--- config.mk ---
export PLATFORM = ihp-sg13g2
export DESIGN_NAME = encap_packet
export DESIGN_NICKNAME = d
export VERILOG_FILES = /design/src/rtl/encap_packet.sv
export SDC_FILE = /design/constraint.sdc
export NUM_CORES = 2
export LEC_CHECK = 0
export ABC_AREA = 1
export BUFFER_PORTS_ARGS = -buffer_cell sg13g2_buf_2
export CELL_PAD_IN_SITES_DETAIL_PLACEMENT = 0
export CELL_PAD_IN_SITES_GLOBAL_PLACEMENT = 1
export CORE_MARGIN = 25
export CORE_UTILIZATION = 44
export DETAILED_ROUTE_END_ITERATION = 8
export GPL_ROUTABILITY_DRIVEN = 0
export PLACE_DENSITY_LB_ADDON = 0.1
export SYNTH_ARGS = -nofsm -noshare
export SYNTH_HDL_FRONTEND = slang
export SYNTH_SLANG_ARGS = --single-unit
--- constraint.sdc ---
create_clock -name clk -period 1.9 [get_ports clk]
set_clock_uncertainty 0.15 [all_clocks]
set_input_delay 0.38 -clock clk [delete_from_list [all_inputs] [get_ports clk]]
set_output_delay 0.38 -clock clk [all_outputs]
set_load 0.1 [all_outputs]
--- src/rtl/encap_packet.sv ---
// rtl/encap_packet.sv - serialises one DFX word into a train of 64-bit Aurora frames
// Each frame is {payload[54:0], frame_cnt[4:0], SOF, EOF, 2'b00}; the data output is registered.
module encap_packet #(
  parameter int DATA_WIDTH        = 1024,
  parameter int ADDR_WIDTH        = 10,
  parameter int DATA_DFX_WIDTH    = DATA_WIDTH + ADDR_WIDTH,
  parameter int AURORA_DATA_WIDTH = 64,
  parameter int PAYLOAD_BITS      = 55
) (
  input  logic                         clk,
  input  logic                         rst,
  input  logic [DATA_DFX_WIDTH-1:0]    data_dfx_in,
  input  logic                         valid_dfx_in,
  output logic                         ready_dfx_in,
  output logic [AURORA_DATA_WIDTH-1:0] data_out_dfx,
  output logic                         valid_out_dfx,
  input  logic                         tx_ready,
  output logic                         busy_encap_pkt,
  output logic                         done_encap_pkt
);

  localparam int NUM_FRAMES = (DATA_DFX_WIDTH + PAYLOAD_BITS - 1) / PAYLOAD_BITS;
  localparam int PAD_WIDTH  = NUM_FRAMES * PAYLOAD_BITS;
  localparam int PAD_BITS   = PAD_WIDTH - DATA_DFX_WIDTH;
  localparam int CNT_W      = 5;
  localparam logic [CNT_W-1:0] LAST_FRAME = CNT_W'(NUM_FRAMES - 1);

  localparam logic [0:0] IDLE = 1'b0;
  localparam logic [0:0] SEND = 1'b1;

  logic [0:0]                   r_state;
  logic [DATA_DFX_WIDTH-1:0]    r_word;
  logic [CNT_W-1:0]             r_frame_cnt;
  logic [AURORA_DATA_WIDTH-1:0] r_data_out;
  logic                         r_done;

  logic [PAD_WIDTH-1:0]         w_word_pad;
  logic [PAD_WIDTH-1:0]         w_in_pad;
  logic [CNT_W-1:0]             w_next_cnt;

  // Zero-extending the word makes the short last frame's unused payload bits zero for free.
  assign w_word_pad = {{PAD_BITS{1'b0}}, r_word};
  assign w_in_pad   = {{PAD_BITS{1'b0}}, data_dfx_in};
  assign w_next_cnt = r_frame_cnt + CNT_W'(1);

  function automatic logic [AURORA_DATA_WIDTH-1:0] build_frame(
    input logic [PAD_WIDTH-1:0] pw,
    input logic [CNT_W-1:0]     k
  );
    logic [PAYLOAD_BITS-1:0] w_pl;
    w_pl = pw[int'(k) * PAYLOAD_BITS +: PAYLOAD_BITS];
    return {w_pl, k, (k == '0), (k == LAST_FRAME), 2'b00};
  endfunction

  always_ff @(posedge clk) begin
    if (rst) begin
      r_state     <= IDLE;
      r_word      <= '0;
      r_frame_cnt <= '0;
      r_data_out  <= '0;
      r_done      <= 1'b0;
    end else begin
      r_done <= 1'b0;
      case (r_state)
        IDLE: begin
          if (valid_dfx_in) begin
            r_word      <= data_dfx_in;
            r_frame_cnt <= '0;
            r_data_out  <= build_frame(w_in_pad, '0);
            r_state     <= SEND;
          end
        end
        SEND: begin
          if (tx_ready) begin
            if (r_frame_cnt == LAST_FRAME) begin
              r_state     <= IDLE;
              r_frame_cnt <= '0;
              r_data_out  <= '0;
              r_done      <= 1'b1;
            end else begin
              r_frame_cnt <= w_next_cnt;
              r_data_out  <= build_frame(w_word_pad, w_next_cnt);
            end
          end
        end
        default: r_state <= IDLE;
      endcase
    end
  end

  assign ready_dfx_in   = (r_state == IDLE);
  assign valid_out_dfx  = (r_state == SEND);
  assign busy_encap_pkt = (r_state == SEND);
  assign done_encap_pkt = r_done;
  assign data_out_dfx   = r_data_out;

endmodule

==> impl_metrics.yaml <==
status:
  status: "finished with violations"
  failed_checks: "fanout limit, setup timing"
logic_synthesis:
  yosysUniqueCellTypes: 25
  synth_commonest_cells: "1220 x o21ai_1, 1164 x a21oi_1, 1098 x dfrbpq_1, 1082 x nand2_1, 1045 x inv_1"
  synth_warnings: 1
  syn_area_mm2: 0.104
  synth_most_common_cell: "o21ai_1"
  avgSynthCellArea_um2: 14.3
  yosys_register_bits: 1098
  postSynthCellCount: 7317
  synth_flop_cell: "dfrbpq_1"
  synth_seq_area_share_pct: 51.6
  synth.area.top_cells: "dfrbpq_1 52%, o21ai_1 11%, a21oi_1 10%"
  netlist.area_leader.share_pct: 51.6
  synth_top_area_cell: "dfrbpq_1"
pwr:
  comb_power_share_pct: 12.5
  p_switching_w: 0.0132
  p_leak_nw: 6190
  power_frac_clock_pct: 35.2
  switching_share_pct: 20.2
  finalPower_w: 0.0651
  p_int_w: 0.0520
  power_density_mw_per_mm2: 415
  pwr-share-seq_pct: 52.3
  vdd_drop_max_mv: 17.1
detailed_routing:
  drt_wl_total_um: 404000
  viasPerCell: 5.72
  drt_iter0_markers: 5456
  wl_metal2_um: 187000
  ant_nets: 0
  wl_metal3_um: 187000
  vias: 65100
  drtPass1Iterations: 7
  drc_errors: 0
  routed-wl-metal4_um: 29200
  routedWlPerCell_um: 35.5
finish:
  final_cells: 11400
  multi_input_area_mm2: 0.0398
  drive_gt1_share_pct: 19.7
  nets: 12400
  seq_area_mm2: 0.0538
  area_growth_pct: 50.5
  final_util_pct: 66.7
  fillCellCount: 11500
place:
  post-place-cells: 10100
  dp_hpwl_um: 320000
  pre_cts_ws_ns: -0.602
  io_buffers: 1103
sta:
  setup_violations: 12
  tightest_slew_ns: 0.443
  drv_fanout: 1
  setup_tns_ns: -0.260
  period_share_pct: 104
  fin_ws_ns: -0.0776
  hold_viol: 0
  slew_violations: 0
  relSlewSlack_pct: 82.3
  rsz0062_at_grt: "true"
  max_freq_ghz: 0.506
  post-route-min-period_ns: 1.98
global_routing:
  grt_max_degree: 17
  grt_pass1_wl_um: 553000
  antenna_found_initial: 15
  grt_usage_pct: 17.5
  grt_pass1_vias: 65000
  grt_overflow_total: 0
floorplan:
  chipHeight_um: 537
  rows: 128
  dieWidth_um: 537
  core_region_area_mm2: 0.235
  start_util_pct: 44.3
  io_pins: 1106
  die_area_mm2: 0.288
  nWellTaps: 0
clock_tree:
  clock-root-buffer: "buf_16"
  clk_latency_ns: 0.43
  tritoncts: "built"
  numCtsBuffers: 187
  cts-htree-levels: 5
  clockBufferDepth: 4
  clk_pin_slew_worst_paths_ns: 0.03
  cts.sinks: 1098
critical_path:
  end_kind: "flip-flop"
  worst-path-max-fanout: 8
  crit_type: "flip-flop to flip-flop"
  cp_data_required_time_ns: 2.06
  critPathArrivalTime_ns: 2.14
  crit_path_start_kind: "flip-flop"
job:
  maxCapViolCount: 0
min_path:
  hp-class: "input port to flip-flop"
-- registers in the layout (all words and copies together) (netlist names) --
| name | flops |
|---|---|
| done_encap_pkt | 1 |
| r_frame_cnt | 4 |
| busy_encap_pkt | 1 |
| data_out_dfx | 58 |
| r_word | 1034 |
-- layer usage --
layer	global-route usage (%)	share of wire, %	up-vias
Metal1	-	-	31500
Metal2	39.5	46	30600
Metal3	29.3	46	2836
Metal4	1.98	7.2	73
Metal5	0.162	0.39	-
-- kinds of logic (layout without fill, tap and decap cells) --
kind of cell	after synthesis	in the layout	share of synthesized area [%]
buffers and inverters	1662	4622	11.5
other	2	1106	0.0139
DFF	1098	1098	51.6
AOI/OAI and AO/OA	2388	2388	20.8
and+or+nand+nor	2167	2167	16.1
-- critical path: stages, from the launching register on --
cell and delay [ns]:
dfrbpq_2 0.28, buf_1 0.12, nor2_2 0.05, buf_2 0.09
buf_8 0.09, buf_8 0.09, buf_1 0.11, nand2_1 0.05
nand2_1 0.06, nor2_1 0.30, nand2_1 0.12, nand3_1 0.10
nand2_2 0.07, buf_8 0.09, nand2_2 0.04, a21oi_2 0.05
-- per-stage QoR --
step	cell area, µm²	hold WS [ns]
global route	157000	0.0152
CTS	155000	0.000738
global placement	128000	0.125
detailed placement	128000	0.129
finish	157000	0.117
floorplan	112000	0.116
-- timing repair --
action,in CTS,in global routing
hold buffers,1030,0
resized for setup,267,398
hold endpoints to repair,1061,0
pin swaps,60,131
endpoints found under the setup margin,57,70
setup buffers,21,34
-- final timing paths --
check	slack, ns	startpoint	cells after the start	endpoint
hold reg to reg	0.14	r_word[36]	2	r_word[36]
hold / removal	0.12	data_dfx_in[283]	3	r_word[283]
setup reg to reg	-0.08	r_frame_cnt[1]	15	data_out_dfx[25]
setup / recovery	-0.08	r_frame_cnt[1]	15	data_out_dfx[25]
-- power by group through the flow --
stage	clock, W	combinational [W]	sequential [W]
floorplan	0	0.00289	0.0343
global placement	0	0.00617	0.0342
detailed placement	0	0.00623	0.0342
CTS	0.0228	0.00773	0.0340
global route	0.0237	0.00876	0.0341
finish	0.0229	0.00817	0.0340
-- placed cells by master, fill, tap and decap left out --
master | netlist | routed
a21oi_1 | 1164 | 1117
dlygate4sd3_1 | 0 | 1030
buf_4 | 54 | 132
nand2_2 | 5 | 185
buf_2 | 272 | 1355
a221oi_1 | 1 | 1
tielo | 1 | 2
inv_2 | 4 | 3
nor4_2 | 1 | 1
antennanp | 0 | 6
a22oi_1 | 3 | 3
a21oi_2 | 0 | 47
nand4_1 | 2 | 2
buf_1 | 230 | 689
nand2b_1 | 2 | 2
dfrbpq_2 | 0 | 2
dfrbpq_1 | 1098 | 1096
nand2_1 | 1082 | 902
nor2_2 | 33 | 139
buf_8 | 54 | 140
nor3_1 | 57 | 57
nor2_1 | 535 | 429
buf_16 | 2 | 226
o21ai_1 | 1220 | 1220
nor2b_1 | 48 | 48
tiehi | 1 | 1098
nand3_1 | 402 | 402
inv_1 | 1045 | 1041
inv_4 | 1 | 6
-- area by class of cell --
cell class | instances | area share (%)
tie cells | 1100 | 5.09
flip-flops and latches | 1098 | 34.3
clock buffers | 198 | 5.72
inverters | 1050 | 3.67
diodes | 6 | 0.0208
multi-input cells | 4555 | 25.3
repair buffers | 3374 | 25.9
No activity file was read; power rests on OpenSTA's default activity.
